--- config.mk ---
export PLATFORM = asap7
export DESIGN_NAME = fft_bin_writer
export DESIGN_NICKNAME = d
export VERILOG_FILES = /design/src/rtl/fft_pkg.sv /design/src/rtl/mag_sq_pipe.sv /design/src/rtl/fft_bin_writer.sv
export SDC_FILE = /design/constraint.sdc
export NUM_CORES = 1
export LEC_CHECK = 0
export BUFFER_PORTS_ARGS = -buffer_cell BUFx2_ASAP7_75t_R
export CAP_MARGIN = 20
export CORE_ASPECT_RATIO = 0.5
export CORE_MARGIN = 1.5
export CORE_UTILIZATION = 65
export CORNER = BC
export CTS_BUF_LIST = BUFx4_ASAP7_75t_R BUFx8_ASAP7_75t_R
export CTS_CLUSTER_DIAMETER = 20
export DETAILED_ROUTE_END_ITERATION = 7
export GPL_TIMING_DRIVEN = 0
export PLACE_DENSITY = 0.85
export SLEW_MARGIN = 20
export SYNTH_ARGS = -nofsm -noshare
export SYNTH_HDL_FRONTEND = slang
export SYNTH_SLANG_ARGS = --single-unit
export TNS_END_PERCENT = 50
--- constraint.sdc ---
# times in ps, capacitances in fF
create_clock -name clk -period 880 [get_ports clk]
set_input_delay 176 -clock clk [delete_from_list [all_inputs] [get_ports clk]]
set_output_delay 176 -clock clk [all_outputs]
set_load 2 [all_outputs]
--- src/rtl/fft_pkg.sv ---
// -----------------------------------------------------------------------------
// fft_pkg
// Shared definitions for the spectrum RAM (O_RAM) writer:
//   - state_e : writer FSM encoding (IDLE, RUN, DRAIN, DONE)
//   - MAG_W   : width of one O_RAM word (magnitude squared)
//   - sat_mag : clamps a zero-extended sum to MAG_W bits
// -----------------------------------------------------------------------------
package fft_pkg;

   localparam int unsigned MAG_W = 32;

   typedef enum logic [1:0] {
      StIdle,
      StRun,
      StDrain,
      StDone
   } state_e;

   // Sums wider than MAG_W saturate to all-ones. Callers zero-extend into 64 bits.
   function automatic logic [MAG_W-1:0] sat_mag(input logic [63:0] sum);
      return (sum[63:MAG_W] != '0) ? {MAG_W{1'b1}} : sum[MAG_W-1:0];
   endfunction

endpackage

--- src/rtl/mag_sq_pipe.sv ---
// -----------------------------------------------------------------------------
// mag_sq_pipe
// Two-stage re^2 + im^2 datapath with valid and bin-index sideband.
//   stage 1 : registers the signed squares re*re and im*im (2*DW bits each)
//   stage 2 : registers their sum (2*DW+1 bits); output is the saturated sum
// Data and index registers only load when their stage is valid, so the outputs
// hold their last values between samples.
// Ports:
//   clk, rst          clock, synchronous active-high reset
//   in_valid          sample enters stage 1 this cycle
//   in_re, in_im      signed real / imaginary parts (DW bits)
//   in_idx            bin index carried alongside the sample
//   s1_valid          stage 1 holds a sample
//   out_valid         stage 2 holds a sample (write strobe)
//   out_idx, out_mag  bin index and saturated magnitude squared of stage 2
// Supports DW up to 31 (sum must fit in 64 bits before saturation).
// -----------------------------------------------------------------------------
module mag_sq_pipe
   import fft_pkg::*;
#(
   parameter int unsigned DW = 16,
   parameter int unsigned AW = 6
) (
   input  logic             clk,
   input  logic             rst,
   input  logic             in_valid,
   input  logic [DW-1:0]    in_re,
   input  logic [DW-1:0]    in_im,
   input  logic [AW-1:0]    in_idx,
   output logic             s1_valid,
   output logic             out_valid,
   output logic [AW-1:0]    out_idx,
   output logic [MAG_W-1:0] out_mag
);

   localparam int unsigned SqW  = 2 * DW;
   localparam int unsigned SumW = SqW + 1;

   logic signed [SqW-1:0] re_ext;
   logic signed [SqW-1:0] im_ext;

   logic            v1_d, v1_q;
   logic [AW-1:0]   idx1_d, idx1_q;
   logic [SqW-1:0]  sq_re_d, sq_re_q;
   logic [SqW-1:0]  sq_im_d, sq_im_q;

   logic            v2_d, v2_q;
   logic [AW-1:0]   idx2_d, idx2_q;
   logic [SumW-1:0] sum_d, sum_q;

   assign re_ext = {{DW{in_re[DW-1]}}, in_re};
   assign im_ext = {{DW{in_im[DW-1]}}, in_im};

   always_comb begin
      v1_d    = in_valid;
      idx1_d  = idx1_q;
      sq_re_d = sq_re_q;
      sq_im_d = sq_im_q;
      v2_d    = v1_q;
      idx2_d  = idx2_q;
      sum_d   = sum_q;

      if (in_valid) begin
         // A square is never negative, so the product fits 2*DW bits unsigned.
         sq_re_d = re_ext * re_ext;
         sq_im_d = im_ext * im_ext;
         idx1_d  = in_idx;
      end

      if (v1_q) begin
         sum_d  = {1'b0, sq_re_q} + {1'b0, sq_im_q};
         idx2_d = idx1_q;
      end
   end

   always_ff @(posedge clk) begin
      if (rst) begin
         v1_q    <= 1'b0;
         idx1_q  <= '0;
         sq_re_q <= '0;
         sq_im_q <= '0;
         v2_q    <= 1'b0;
         idx2_q  <= '0;
         sum_q   <= '0;
      end else begin
         v1_q    <= v1_d;
         idx1_q  <= idx1_d;
         sq_re_q <= sq_re_d;
         sq_im_q <= sq_im_d;
         v2_q    <= v2_d;
         idx2_q  <= idx2_d;
         sum_q   <= sum_d;
      end
   end

   assign s1_valid  = v1_q;
   assign out_valid = v2_q;
   assign out_idx   = idx2_q;
   assign out_mag   = sat_mag(64'(sum_q));

endmodule

--- src/rtl/fft_bin_writer.sv ---
// -----------------------------------------------------------------------------
// fft_bin_writer
// Writes one frame of N complex FFT results into the spectrum RAM (O_RAM) as
// re^2 + im^2, one 32-bit word per bin at addresses 0..N-1, then pulses
// frame_done so the reader can start.
// Ports:
//   clk, rst        clock, synchronous active-high reset
//   start           request a frame (honoured only when idle)
//   in_valid/ready  input stream handshake; in_re / in_im signed DW bits
//   ram_we          O_RAM write enable
//   ram_addr        O_RAM write address (bin index)
//   ram_din         O_RAM write data (saturated magnitude squared)
//   busy            writer is not idle
//   frame_done      one-cycle pulse after the last write of a frame
// Optional feature (macro FFT_BIN_WRITER_PEAK_TRACK_EN):
//   peak_bin, peak_mag  lowest bin holding the largest magnitude of the frame
// Parameters: AW must equal log2(N); N is a power of two in 2..1024.
// -----------------------------------------------------------------------------
module fft_bin_writer
   import fft_pkg::*;
#(
   parameter int unsigned DW = 16,
   parameter int unsigned N  = 64,
   parameter int unsigned AW = 6
) (
   input  logic             clk,
   input  logic             rst,
   input  logic             start,
   input  logic             in_valid,
   output logic             in_ready,
   input  logic [DW-1:0]    in_re,
   input  logic [DW-1:0]    in_im,
   output logic             ram_we,
   output logic [AW-1:0]    ram_addr,
   output logic [MAG_W-1:0] ram_din,
   output logic             busy,
`ifdef FFT_BIN_WRITER_PEAK_TRACK_EN
   output logic [AW-1:0]    peak_bin,
   output logic [MAG_W-1:0] peak_mag,
`endif
   output logic             frame_done
);

   localparam logic [AW-1:0] LastIdx = AW'(N - 1);

   state_e        state_d, state_q;
   logic [AW-1:0] cnt_d, cnt_q;
   logic          xfer;
   logic          s1_valid;

   // Leaving RUN on the last accept keeps in_ready low once N samples are in.
   assign in_ready = (state_q == StRun);
   assign xfer     = in_valid & in_ready;

   always_comb begin
      state_d = state_q;
      cnt_d   = cnt_q;
      unique case (state_q)
         StIdle: begin
            if (start) begin
               state_d = StRun;
               cnt_d   = '0;
            end
         end
         StRun: begin
            if (xfer) begin
               cnt_d = cnt_q + 1'b1;
               if (cnt_q == LastIdx) begin
                  state_d = StDrain;
               end
            end
         end
         StDrain: begin
            // Once stage 1 is empty, stage 2 performs the last write this cycle
            // and is empty after this edge, so frame_done follows that write.
            if (!s1_valid) begin
               state_d = StDone;
            end
         end
         StDone: begin
            state_d = StIdle;
         end
         default: begin
            state_d = StIdle;
         end
      endcase
   end

   always_ff @(posedge clk) begin
      if (rst) begin
         state_q <= StIdle;
         cnt_q   <= '0;
      end else begin
         state_q <= state_d;
         cnt_q   <= cnt_d;
      end
   end

   assign busy       = (state_q != StIdle);
   assign frame_done = (state_q == StDone);

   mag_sq_pipe #(
      .DW (DW),
      .AW (AW)
   ) u_pipe (
      .clk       (clk),
      .rst       (rst),
      .in_valid  (xfer),
      .in_re     (in_re),
      .in_im     (in_im),
      .in_idx    (cnt_q),
      .s1_valid  (s1_valid),
      .out_valid (ram_we),
      .out_idx   (ram_addr),
      .out_mag   (ram_din)
   );

`ifdef FFT_BIN_WRITER_PEAK_TRACK_EN
   logic [AW-1:0]    peak_bin_d, peak_bin_q;
   logic [MAG_W-1:0] peak_mag_d, peak_mag_q;

   always_comb begin
      peak_bin_d = peak_bin_q;
      peak_mag_d = peak_mag_q;
      if (state_q == StIdle && start) begin
         peak_bin_d = '0;
         peak_mag_d = '0;
      end else if (ram_we && (ram_din > peak_mag_q)) begin
         // Strictly greater: on a tie the earlier (lower) bin is kept.
         peak_bin_d = ram_addr;
         peak_mag_d = ram_din;
      end
   end

   always_ff @(posedge clk) begin
      if (rst) begin
         peak_bin_q <= '0;
         peak_mag_q <= '0;
      end else begin
         peak_bin_q <= peak_bin_d;
         peak_mag_q <= peak_mag_d;
      end
   end

   assign peak_bin = peak_bin_q;
   assign peak_mag = peak_mag_q;
`endif

endmodule

## Word-level counts from Yosys, hierarchy flattened

Cells that the tools add are included.

| operators by class | value |
|---|---|
| add/sub/neg operators | 2 |
| multipliers | 2 |
| divide/modulo/power cells | 0 |
| magnitude comparators | 0 |
| equality and inequality tests | 8 |
| shift operators | 0 |
| mux-type cells | 9 |
| bitwise gates (word level) | 1 |
| reduce and logical (&&, ||, !) cells | 5 |

Operators with widths:

| operator | number |
|---|---|
| 16-bit by 16-bit multiplier with 32-bit output | 2 |
| 32-bit by 32-bit adder with 33-bit output | 1 |
| 32-bit two-way mux | 1 |
| 6-bit two-way mux | 2 |
| 6-bit one-hot mux with 2 select lines | 1 |
| 2-bit two-way mux | 4 |
| 2-bit one-hot mux with 4 select lines | 1 |
| 6-bit by 1-bit adder with 6-bit output (second input constant) | 1 |
| 6-bit == test (second input constant) | 1 |
| 2-bit == test (second input constant) | 2 |
| 2-bit by 1-bit inequality test with 1-bit output (second input constant) | 2 |
| 2-bit inequality test (second input constant) | 2 |
| 4-bit AND reduction | 1 |
| 2-bit nonzero test | 2 |
| 3-bit AND reduction | 1 |
| 2-bit by 1-bit == test with 1-bit output (second input constant) | 1 |
| 2-bit zero test | 1 |
| 1-bit AND | 1 |

| word-level totals | value |
|---|---|
| register bits after elaboration | 119 |
| latch bits | 0 |
| RAM bits | 0 |
| bits in read-only memories | 0 |
| output and inout bits | 42 |
| logic and storage cells | 36 |
| memories | 0 |

## Depth between registers and ports, before layout

Gate-level depths: netlist (run 1).

| logic depth | value |
|---|---|
| depth in word-level cells | 4 |
| depth in mapped cells | 28 |
| depth with buffers taken out | 25 |

## Cells and area by module

From an unflattened synthesis (run 1), not the netlist that was laid out.

| second synthesis, totals | value |
|---|---|
| cell total of the unflattened synthesis | 2,802 |
| area total of the unflattened synthesis | 328.837 µm² |

Modules (own cells, without submodules):

| module | times used | cells an instance | area each (µm²) | sequential area each (µm²) |
|---|---|---|---|---|
| mag_sq_pipe | 1 | 2,745 | 321.970 | 31.784 |
| fft_bin_writer | 1 | 57 | 6.867 | 2.333 |

## Worst setup path after synthesis (run 1)

OpenSTA, ideal clock, no wires.

| path | value |
|---|---|
| path type | input -> register |
| start point | input port in_im[7] |
| end point | register u_pipe.sq_im_q[30] |
| data arrival time | 811.2 ps |
| required time | 865.0 ps |
| slack | 53.8 ps |
| cell stages on the path | 25 |
| path buffers | 3 |
| cells stage by stage | BUFx2 BUFx2 BUFx2 NAND2x1 FAx1 OA21x2 FAx1 INVx1 FAx1 INVx1 FAx1 INVx1 FAx1 NOR2x1 OR3x1 OA21x2 AO221x1 AO21x1 AOI21x1 OA31x2 MAJx2 MAJx2 XNOR2x2 AO21x1 AND2x2 |

| on the way | value |
|---|---|
| word-level cells in the longest chain between the ends | 1 |

Ends and longest elaborated chain:

| item | line | source |
|---|---|---|
| start: declaration | fft_bin_writer.sv:32 | `input logic [DW-1:0] in_im,` |
| 16-bit by 16-bit multiplier with 32-bit output | mag_sq_pipe.sv:66 | `sq_im_d = im_ext * im_ext;` |
| end signal: assignment | mag_sq_pipe.sv:89 | `sq_im_q <= sq_im_d;` |
| end: declaration | mag_sq_pipe.sv:45 | `logic [SqW-1:0] sq_im_d, sq_im_q;` |

No other way between the ends.
A chain may end at the register's enable or synchronous reset.

## Worst setup path after layout (run 1)

Ends and elaborated chain as after synthesis.

==> results of run 1 <==
registers in the layout, summed over array words and instances, names as in the netlist:
register	cells
u_pipe.s1_valid	1
u_pipe.sq_im_q	31
state_q	2
u_pipe.out_idx	6
u_pipe.sum_q	33
cnt_q	6
u_pipe.idx1_q	6
u_pipe.sq_re_q	31
u_pipe.out_valid	1
how the worst min path moves through the flow:
stage                        end  cells past startpoint  slack, ps
2_1_floorplan  u_pipe.sq_im_q[4]                      1         43
3_5_place_dp    u_pipe.sum_q[30]                      2         46
5_1_grt         u_pipe.sum_q[30]                      2         48
4_1_cts         u_pipe.sum_q[30]                      2         46
6_report        u_pipe.sum_q[30]                      2         47
3_3_place_gp   u_pipe.sq_im_q[4]                      1         45
per-stage QoR:
step | TNS [ps] | std cells | cell area, um^2
after global placement | -21.4 | 3041 | 341
final | 0 | 3076 | 346
after floorplan | 0 | 2833 | 332
after CTS | 0 | 3073 | 346
after global routing | 0 | 3076 | 346
after detailed placement | -45.0 | 3041 | 341
routing by layer:
metal / routed length (um) / share of wire, % / track usage [%] / vias up
M7: 0 / 0 / 0 / -
M6: 4 / 0.060 / 0 / 0
M5: 114 / 1.7 / 1.63 / 4
M4: 735 / 11 / 1.98 / 117
M3: 3530 / 53 / 26.6 / 1540
M2: 2250 / 34 / 27.7 / 13050
M1: - / - / - / 8161
cell families after synthesis:
family          Yosys count  synth area share, %
simple gates            751                 19.9
xor+xnor                443                 21.4
compound gates          335                 11.4
fa+ha+maj               492                 26.5
flops                   117                 10.3
buf+inv                 695                 10.4
worst min-delay path, delay by kind of cell, from the launching register on:
family | cells | cell delay [ps]
AO/OA/AOI/OAI | 2 | 21
flip-flops | 1 | 37
final cells by class:
type,instances,area [um^2],share of cell area (%)
clock inverters,11,0.919,0.266
inverters,558,24.4,7.06
plain buffers,137,10.2,2.94
repair buffers,65,4.78,1.38
multi-input cells,2021,264,76.2
well taps,146,4.26,1.23
clock buffers,21,3.60,1.04
flip-flops and latches,117,34.1,9.87
synth_stat cells (2+ instances only):
| cell | instances | area, um^2 |
|---|---|---|
| BUFx3_ASAP7_75t_R | 2 | 0.175 |
| AO22x1_ASAP7_75t_R | 2 | 0.262 |
| FAx1_ASAP7_75t_R | 324 | 66.1 |
| AND3x1_ASAP7_75t_R | 54 | 4.72 |
| MAJx2_ASAP7_75t_R | 168 | 22.0 |
| OA21x2_ASAP7_75t_R | 69 | 7.04 |
| XNOR2x2_ASAP7_75t_R | 266 | 42.7 |
| INVx1_ASAP7_75t_R | 558 | 24.4 |
| AOI22x1_ASAP7_75t_R | 3 | 0.437 |
| OAI21x1_ASAP7_75t_R | 20 | 2.33 |
| AOI211x1_ASAP7_75t_R | 5 | 0.875 |
| AND2x2_ASAP7_75t_R | 271 | 23.7 |
| OA31x2_ASAP7_75t_R | 4 | 0.875 |
| AO221x1_ASAP7_75t_R | 8 | 1.17 |
| OR3x1_ASAP7_75t_R | 24 | 2.10 |
| BUFx6f_ASAP7_75t_R | 2 | 0.292 |
| NAND2x1_ASAP7_75t_R | 240 | 21.0 |
| BUFx2_ASAP7_75t_R | 133 | 9.70 |
| AND4x1_ASAP7_75t_R | 15 | 1.53 |
| OA22x2_ASAP7_75t_R | 5 | 0.729 |
| OA211x2_ASAP7_75t_R | 106 | 12.4 |
| OA222x2_ASAP7_75t_R | 2 | 0.350 |
| AO32x1_ASAP7_75t_R | 16 | 1.87 |
| NOR2x1_ASAP7_75t_R | 77 | 6.74 |
| XOR2x2_ASAP7_75t_R | 173 | 27.7 |
| XNOR2x1_ASAP7_75t_R | 4 | 0.700 |
| OR4x1_ASAP7_75t_R | 9 | 0.919 |
| DFFHQNx1_ASAP7_75t_R | 117 | 34.1 |
| AOI21x1_ASAP7_75t_R | 25 | 2.92 |
| AO21x1_ASAP7_75t_R | 61 | 5.34 |
| OAI22x1_ASAP7_75t_R | 6 | 0.875 |
| OR2x2_ASAP7_75t_R | 56 | 4.90 |
==> results by group, run 1 <==
Status
  • Status: finished, final reports clean

Worst setup path
  • Family of cells with the greatest summed delay on the critical path: adder cells
  • Master of the slowest instance on the critical path: FAx1_ASAP7_75t_R
  • Kind of critical path: in -> reg
  • Highest fanout seen on the critical path: 10
  • R2R Path Start: u_pipe.sq_im_q[2]
  • Endpoint arrival time on the critical path: 895 ps
  • Critical path capture point type: flip-flop
  • Endpoint of the worst setup timing path: u_pipe.sq_im_q[30]
  • Largest stage delay, worst path: 89 ps
  • Reg-to-reg critical path endpoint: u_pipe.sum_q[30]
  • Required time at the endpoint of the critical path: 922 ps
  • Reg2reg path depth: 14
  • Worst R2R Setup Slack: 518 ps
  • Crit path launch type: input pin
  • Startpoint of the worst setup timing path: in_im[7]
  • Crit path buf inv count: 6
  • Top cell by count, worst path: FAx1_ASAP7_75t_R
  • Total stage count of the critical path: 25

Place
  • Count of input and output buffers: 62
  • Detailed placer's ending HPWL: 5.63 mm
  • Final Wtd Congestion: 0.619
  • Worst slack, placed: -21.6 ps

Clocking
  • TritonCTS buffer count: 17
  • Clk buf depth: 2
  • Count of instances resized after the clock tree is built: 0
  • Setup Fix Bufs, Post-CTS: 0
  • H-tree depth reported by CTS: 4
  • Sinks on the clock net: 117
  • Clock transition at the registers of the reported paths: 12 ps
  • Count of hold buffers inserted by post-cts repair: 0
  • Insertion delay to the later sink of the worst-skew pair: 49 ps
  • CTS root buffer: BUFx8_ASAP7_75t_R
  • Clock tree from TritonCTS: done

Floorplanning
  • Std-Cell Rows: 58
  • Chip Height: 19.0 um
  • Top-Level Pins: 78
  • Starting density of the core: 66.5%
  • Die ar.: 664 um^2
  • Chip Width: 35.0 um
  • Area of the placeable core: 500 um^2

Synthesis
  • Async set or reset register ratio after synthesis: 0%
  • Sequential-to-total area share from yosys stat: 10.3%
  • Top_reg_cell synth: DFFHQNx1_ASAP7_75t_R
  • Mean post-synth cell area: 0.117 um^2
  • Post-synth net total: 3193
  • Yosys synthesis warning count: 1
  • Register bit total from synthesis: 117
  • Mapped Cells: 2833
  • Number of unique standard cell types used by synthesis: 40
  • Cell area after synthesis: 332 um^2

Route
  • Antenna-violating nets left: 0
  • DRT Wirelength: 6.64 mm
  • 1st-iter DRT viols: 504
  • Routed wire per std cell: 2.16 um
  • Number of optimization iterations in the first detailed-route pass: 4
  • DRC viols: 0
  • Via density per instance: 7.44
  • Via count: 22872

Timing
  • Fin Clk Skew: 4.30 ps
  • Final-report setup violation count: 0
  • Slew at the pin closest to its max-slew limit: 139 ps
  • Min cycle time layout: 853 ps
  • Crit share post-route: 96.9%
  • Max-slew headroom at the worst pin: 56.4%
  • Unrepaired setup endpoints after global routing: no
  • Number of hold violations in the final report: 0
  • Final Worst Setup Slack: 27.2 ps
  • Peak clock frequency supported by timing: 1170 MHz
  • Number of max-slew violations in the final report: 0
  • Hold Worst Slack: 46.6 ps

Job
  • Max-capacitance violation count: 0

Min path
  • Class of the tightest hold or removal check: reg -> reg
  • Startpoint of the tightest hold check path: u_pipe.sum_q[30]

Global route
  • Largest net degree at the start of global routing: 17
  • Global-route congestion overflow total: 0
  • Overall Global Routing Usage: 12.0%
  • Number of global-route vias before repair: 21663
  • Global-route wire length before repair: 10.7 mm

Finish
  • Final standard cell utilization of the core: 69.2%
  • Ratio of cells with drive above 1 in the final layout: 46.3%
  • Syn-to-layout area delta: 4.08%
  • Fill count: 2524
  • Commonest non-fill, non-tap cells in the layout: INVx1_ASAP7_75t_R, FAx1_ASAP7_75t_R, AND2x2_ASAP7_75t_R
  • Count of inserted antenna diode cells: 0
  • Fin nets: 3277
  • Most frequent standard cell in the layout excluding fill and tap cells: INVx1_ASAP7_75t_R
Power of run 1 is left out: the tool's default activity adds up to more than one toggle a clock period on the data nets, which glitch-free logic cannot reach.
==> run 2, diff against run 1 <==
--- a/config.mk
+++ b/config.mk
@@ -8,7 +8,7 @@
 export BUFFER_PORTS_ARGS = -buffer_cell BUFx2_ASAP7_75t_R
 export CAP_MARGIN = 20
 export CORE_ASPECT_RATIO = 0.5
-export CORE_MARGIN = 1.5
+export CORE_MARGIN = 1
 export CORE_UTILIZATION = 65
 export CORNER = BC
 export CTS_BUF_LIST = BUFx4_ASAP7_75t_R BUFx8_ASAP7_75t_R
==> results by group, run 2 (synthesized netlist as in run 1, its figures left out) <==
Floorplanning
  • Chip Height: 18.0 um (-5.3%)
  • Die ar.: 611 um^2 (-8.0%)
  • Chip Width: 34.0 um (-2.9%)
  • Top-Level Pins: 78 (unchanged)
  • Starting density of the core: 66.5% (unchanged)
  • Std-Cell Rows: 58 (unchanged)
  • Area of the placeable core: 500 um^2 (unchanged)

Global route
  • Overall Global Routing Usage: 13.1% (+1.1 points)
  • Global-route congestion overflow total: 0 (unchanged)
  • Largest net degree at the start of global routing: 17 (unchanged)
  • Number of global-route vias before repair: 21794 (+0.60%)
  • Global-route wire length before repair: 10.7 mm (+0.27%)

Route
  • Number of optimization iterations in the first detailed-route pass: 4 (unchanged)
  • 1st-iter DRT viols: 575 (+14%)
  • M2 layer wirelength in the final routing: 2.24 mm (-0.53%)
  • DRC viols: 0 (unchanged)
  • Via count: 22619 (-1.1%)
  • Antenna-violating nets left: 0 (unchanged)
  • Routed wire per std cell: 2.12 um (-1.9%)
  • M4 Wirelength: 730 um (-0.68%)
  • M3 Wirelength: 3.42 mm (-3.3%)
  • Via density per instance: 7.37 (-0.95%)
  • DRT Wirelength: 6.50 mm (-2.1%)

Clocking
  • Sinks on the clock net: 117 (unchanged)
  • Count of hold buffers inserted by post-cts repair: 0 (unchanged)
  • Count of instances resized after the clock tree is built: 0 (unchanged)
  • Clk buf depth: 2 (unchanged)
  • CTS root buffer: BUFx8_ASAP7_75t_R
  • Insertion delay to the later sink of the worst-skew pair: 47 ps (-2 ps)
  • H-tree depth reported by CTS: 4 (unchanged)
  • Clock transition at the registers of the reported paths: 11 ps (about the same)
  • Clock tree from TritonCTS: done
  • Setup Fix Bufs, Post-CTS: 0 (unchanged)
  • TritonCTS buffer count: 17 (unchanged)

Worst setup path
  • Highest fanout seen on the critical path: 10 (unchanged)
  • Startpoint of the worst setup timing path: in_im[4]
  • Reg-to-reg critical path endpoint: u_pipe.sum_q[30]
  • Required time at the endpoint of the critical path: 921 ps (about the same)
  • Endpoint of the worst setup timing path: u_pipe.sq_im_q[30]
  • Master of the slowest instance on the critical path: FAx1_ASAP7_75t_R
  • Reg2reg path depth: 14 (unchanged)
  • Top cell by count, worst path: FAx1_ASAP7_75t_R
  • Worst R2R Setup Slack: 517 ps (about the same)
  • Largest stage delay, worst path: 80 ps (-9 ps)
  • Critical path capture point type: flip-flop
  • Crit path launch type: input pin
  • Kind of critical path: in -> reg
  • Endpoint arrival time on the critical path: 898 ps (+3 ps)
  • R2R Path Start: u_pipe.sq_im_q[2]

Timing
  • Hold Worst Slack: 45.9 ps (-0.711 ps)
  • Crit share post-route: 97.4% (+0.50 points)
  • Setup TNS Final: 0 ps (unchanged)
  • Unrepaired setup endpoints after global routing: no
  • Max-slew headroom at the worst pin: 54.4% (-2.1 points)
  • Fin Clk Skew: 2.80 ps (-1.50 ps)
  • Slew at the pin closest to its max-slew limit: 146 ps (+6.60 ps)
  • Peak clock frequency supported by timing: 1170 MHz (-0.51%)
  • Number of max-slew violations in the final report: 0 (unchanged)
  • Number of hold violations in the final report: 0 (unchanged)
  • Min cycle time layout: 857 ps (+4.37 ps)
  • Final-report setup violation count: 0 (unchanged)

Finish
  • Area taken by multi-input logic gates: 264 um^2 (unchanged)
  • Max FFs per register: 33 (unchanged)
  • Reg with most FFs: u_pipe.sum_q
  • Count of inserted antenna diode cells: 0 (unchanged)
  • Count of placed standard cells in the final layout, fillers left out: 3071 (-0.16%)
  • Leading registers by flop count: u_pipe.sum_q: 33 flops, u_pipe.sq_im_q: 31 flops, u_pipe.sq_re_q: 31 flops
  • Area used by sequential logic in the layout: 34.1 um^2 (unchanged)
  • Commonest non-fill, non-tap cells in the layout: INVx1_ASAP7_75t_R, FAx1_ASAP7_75t_R, AND2x2_ASAP7_75t_R
  • Most frequent standard cell in the layout excluding fill and tap cells: INVx1_ASAP7_75t_R
  • Syn-to-layout area delta: 3.89%
  • Ratio of cells with drive above 1 in the final layout: 46.3% (-0.092 points)
  • Fin nets: 3274 (-0.092%)
  • Fill count: 2523 (-0.040%)

Min path
  • Cells on Worst Hold Path: 1 (-1)
  • Startpoint of the tightest hold check path: u_pipe.sq_im_q[4]
  • Class of the tightest hold or removal check: reg -> reg

Place
  • Instance count after placement with tap cells included: 3041 (unchanged)
  • Final Wtd Congestion: 0.614 (-0.90%)
  • Detailed placer's ending HPWL: 5.56 mm (-1.1%)
  • Count of input and output buffers: 62 (unchanged)

Job
  • Max-capacitance violation count: 0 (unchanged)

Status
  • Status: finished, final reports clean
-- run 2: cell types whose count changed in the layout (fill, tap and decap cells not counted) --
| cell | change |
|---|---|
| BUFx3_ASAP7_75t_R | -3 |
| INVx3_ASAP7_75t_R | -3 |
| BUFx4_ASAP7_75t_R | +2 |
| BUFx8_ASAP7_75t_R | -2 |
| INVx2_ASAP7_75t_R | +2 |
| INVx4_ASAP7_75t_R | +1 |
| INVx5_ASAP7_75t_R | -1 |
| INVx6_ASAP7_75t_R | -1 |
-- run 2: critical path, delay by kind of cell --
family,cells,cell delay (ps)
buf+inv,8,167
compound gates,6,131
fa+ha+maj,8,332
simple gates,3,58
xor+xnor,1,25
-- run 2: worst min-delay path by stage --
stage and endpoint:
6_report u_pipe.sq_im_q[4], 2_1_floorplan u_pipe.sq_im_q[4], 4_1_cts u_pipe.sq_im_q[4], 3_3_place_gp u_pipe.sq_im_q[4], 3_5_place_dp u_pipe.sq_im_q[4], 5_1_grt u_pipe.sq_im_q[4]
-- run 2: area by class of cell --
class | instances | area share (%)
Tap cell | 146 | 1.23
Multi-Input combinational cell | 2021 | 76.4
Timing Repair Buffer | 62 | 1.31
Buffer | 137 | 2.94
Clock buffer | 21 | 1.00
Sequential cell | 117 | 9.89
Clock inverter | 9 | 0.199
Inverter | 558 | 7.07
-- run 2: metal layers --
| metal | up-vias | track usage, % | part of all wire, % |
|---|---|---|---|
| M1 | 8154 | - | - |
| M2 | 12799 | 30.5 | 34 |
| M3 | 1543 | 28.8 | 53 |
| M4 | 123 | 2.47 | 11 |
| M5 | 0 | 1.60 | 1.7 |
| M6 | 0 | 0 | 0 |
| M7 | - | 0 | 0 |
-- run 2: stage by stage --
stage | setup slack [ps] | instance area [um^2] | util, %
2_1_floorplan | 53.8 | 332 | -
3_3_place_gp | -16.3 | 341 | 68.2
3_5_place_dp | -24.0 | 341 | 68.2
4_1_cts | 26.6 | 345 | 69.1
5_1_grt | 1.23 | 345 | 69.1
6_report | 22.8 | 345 | 69.1
Power of run 2 is left out for the same reason.
==> run 3, diff against run 2 <==
--- a/config.mk
+++ b/config.mk
@@ -16,6 +16,7 @@
 export DETAILED_ROUTE_END_ITERATION = 7
 export GPL_TIMING_DRIVEN = 0
 export PLACE_DENSITY = 0.85
+export RECOVER_POWER = 100
 export SLEW_MARGIN = 20
 export SYNTH_ARGS = -nofsm -noshare
 export SYNTH_HDL_FRONTEND = slang
==> results by group, run 3 (synthesized netlist as in run 1, its figures left out) <==
Floorplanning
  • Starting density of the core: 66.5% (unchanged)
  • Chip Height: 18.0 um (unchanged)
  • Die ar.: 611 um^2 (unchanged)
  • Chip Width: 34.0 um (unchanged)
  • Top-Level Pins: 78 (unchanged)
  • Std-Cell Rows: 58 (unchanged)
  • Area of the placeable core: 500 um^2 (unchanged)

Route
  • 1st-iter DRT viols: 572 (-0.52%)
  • Number of optimization iterations in the first detailed-route pass: 4 (unchanged)
  • Via density per instance: 7.37 (unchanged)
  • DRC viols: 0 (unchanged)
  • Via count: 22619 (unchanged)
  • Antenna-violating nets left: 0 (unchanged)
  • Routed wire per std cell: 2.12 um (about the same)
  • DRT Wirelength: 6.50 mm (about the same)

Global route
  • Number of global-route vias before repair: 21794 (unchanged)
  • Global-route congestion overflow total: 0 (unchanged)
  • Largest net degree at the start of global routing: 17 (unchanged)
  • Global-route wire length before repair: 10.7 mm (unchanged)
  • Overall Global Routing Usage: 13.1% (unchanged)

Timing
  • Max-slew headroom at the worst pin: 54.4% (unchanged)
  • Fin Clk Skew: 2.80 ps (+0.00100 ps)
  • Final-report setup violation count: 0 (unchanged)
  • Peak clock frequency supported by timing: 1170 MHz (about the same)
  • Min cycle time layout: 857 ps (-0.0587 ps)
  • Number of max-slew violations in the final report: 0 (unchanged)
  • Number of hold violations in the final report: 0 (unchanged)
  • Unrepaired setup endpoints after global routing: no
  • Crit share post-route: 97.4% (about the same)
  • Slew at the pin closest to its max-slew limit: 146 ps (unchanged)

Finish
  • Area used by sequential logic in the layout: 34.1 um^2 (unchanged)
  • Area taken by multi-input logic gates: 264 um^2 (about the same)
  • Leading registers by flop count: u_pipe.sum_q: 33 flops, u_pipe.sq_im_q: 31 flops, u_pipe.sq_re_q: 31 flops
  • Most frequent standard cell in the layout excluding fill and tap cells: INVx1_ASAP7_75t_R
  • Commonest non-fill, non-tap cells in the layout: INVx1_ASAP7_75t_R, FAx1_ASAP7_75t_R, AND2x2_ASAP7_75t_R
  • Reg with most FFs: u_pipe.sum_q
  • Max FFs per register: 33 (unchanged)
  • Syn-to-layout area delta: 3.88% (about the same)
  • Final non-filler cell area: 345 um^2 (about the same)
  • Fin nets: 3274 (unchanged)
  • Count of inserted antenna diode cells: 0 (unchanged)
  • Fill count: 2524 (+0.040%)
  • Ratio of cells with drive above 1 in the final layout: 46.2% (about the same)

Clocking
  • TritonCTS buffer count: 17 (unchanged)
  • Insertion delay to the later sink of the worst-skew pair: 47 ps (about the same)
  • Sinks on the clock net: 117 (unchanged)
  • Count of hold buffers inserted by post-cts repair: 0 (unchanged)
  • Setup Fix Bufs, Post-CTS: 0 (unchanged)
  • H-tree depth reported by CTS: 4 (unchanged)
  • Clock tree from TritonCTS: done
  • Clk buf depth: 2 (unchanged)
  • Count of instances resized after the clock tree is built: 0 (unchanged)
  • CTS root buffer: BUFx8_ASAP7_75t_R
  • Clock transition at the registers of the reported paths: 11 ps (about the same)

Place
  • Final Wtd Congestion: 0.614 (unchanged)
  • DP Area: 341 um^2 (unchanged)
  • Detailed placer's ending HPWL: 5.56 mm (unchanged)
  • Count of input and output buffers: 62 (unchanged)

Worst setup path
  • Endpoint arrival time on the critical path: 898 ps (about the same)
  • Kind of critical path: in -> reg
  • Critical path capture point type: flip-flop
  • Top cell by count, worst path: FAx1_ASAP7_75t_R
  • Highest fanout seen on the critical path: 10 (unchanged)
  • Crit path launch type: input pin
  • Master of the slowest instance on the critical path: FAx1_ASAP7_75t_R
  • Required time at the endpoint of the critical path: 921 ps (about the same)
  • Largest stage delay, worst path: 80 ps (about the same)

Status
  • Status: finished, final reports clean

Job
  • Max-capacitance violation count: 0 (unchanged)

Min path
  • Class of the tightest hold or removal check: reg -> reg
run 3: cell types whose count changed in the layout (fill, tap and decap cells not counted):
cell                before  now
AO21x1_ASAP7_75t_R      61   62
AO21x2_ASAP7_75t_R       1    0
run 3: final cells by class:
type | count | share of cell area (%)
buffer | 137 | 2.94
clock buffer | 21 | 1.00
clock inverter | 9 | 0.199
inverter | 558 | 7.07
multi-input combinational | 2021 | 76.4
sequential | 117 | 9.89
tap | 146 | 1.23
timing repair buffer | 62 | 1.31
run 3: path summary, 6_finish.rpt:
path	startpoint	endpoint	slack (ps)	depth (start not counted)
max	in_im[4]	u_pipe.sq_im_q[30]	23	26
min	u_pipe.sq_im_q[4]	u_pipe.sq_im_q[4]	46	1
max reg2reg	u_pipe.sq_im_q[2]	u_pipe.sum_q[30]	514	14
min reg2reg	u_pipe.sq_im_q[4]	u_pipe.sq_im_q[4]	46	1
run 3: layer usage:
layer	vias to the layer above	track usage [%]	wire length (um)
M6	0	0	0
M5	0	1.60	109
M3	1536	28.8	3420
M1	8154	-	-
M7	-	0	0
M2	12806	30.5	2240
M4	123	2.47	728
run 3: through the flow:
| stage | setup slack [ps] | utilization (%) | instances | hold slack (ps) | setup TNS, ps |
|---|---|---|---|---|---|
| after CTS | 26.6 | 69.1 | 3071 | 46.0 | 0 |
| after global routing | 1.23 | 69.1 | 3071 | 47.7 | 0 |
| after detailed placement | -24.0 | 68.2 | 3041 | 44.9 | -50.5 |
| final | 22.9 | 69.1 | 3071 | 45.9 | 0 |
| after floorplan | 53.8 | - | 2833 | 43.3 | 0 |
| after global placement | -16.3 | 68.2 | 3041 | 45.2 | -20.5 |
run 3: critical path, delay by kind of cell:
kind / cells / cell delay [ps]
xor gates and xnor gates: 1 / 25
adders and majority gates: 8 / 332
and+or+nand+nor: 3 / 58
buffers and inverters: 8 / 167
AOI/OAI and AO/OA: 6 / 131
Power of run 3 is left out for the same reason.
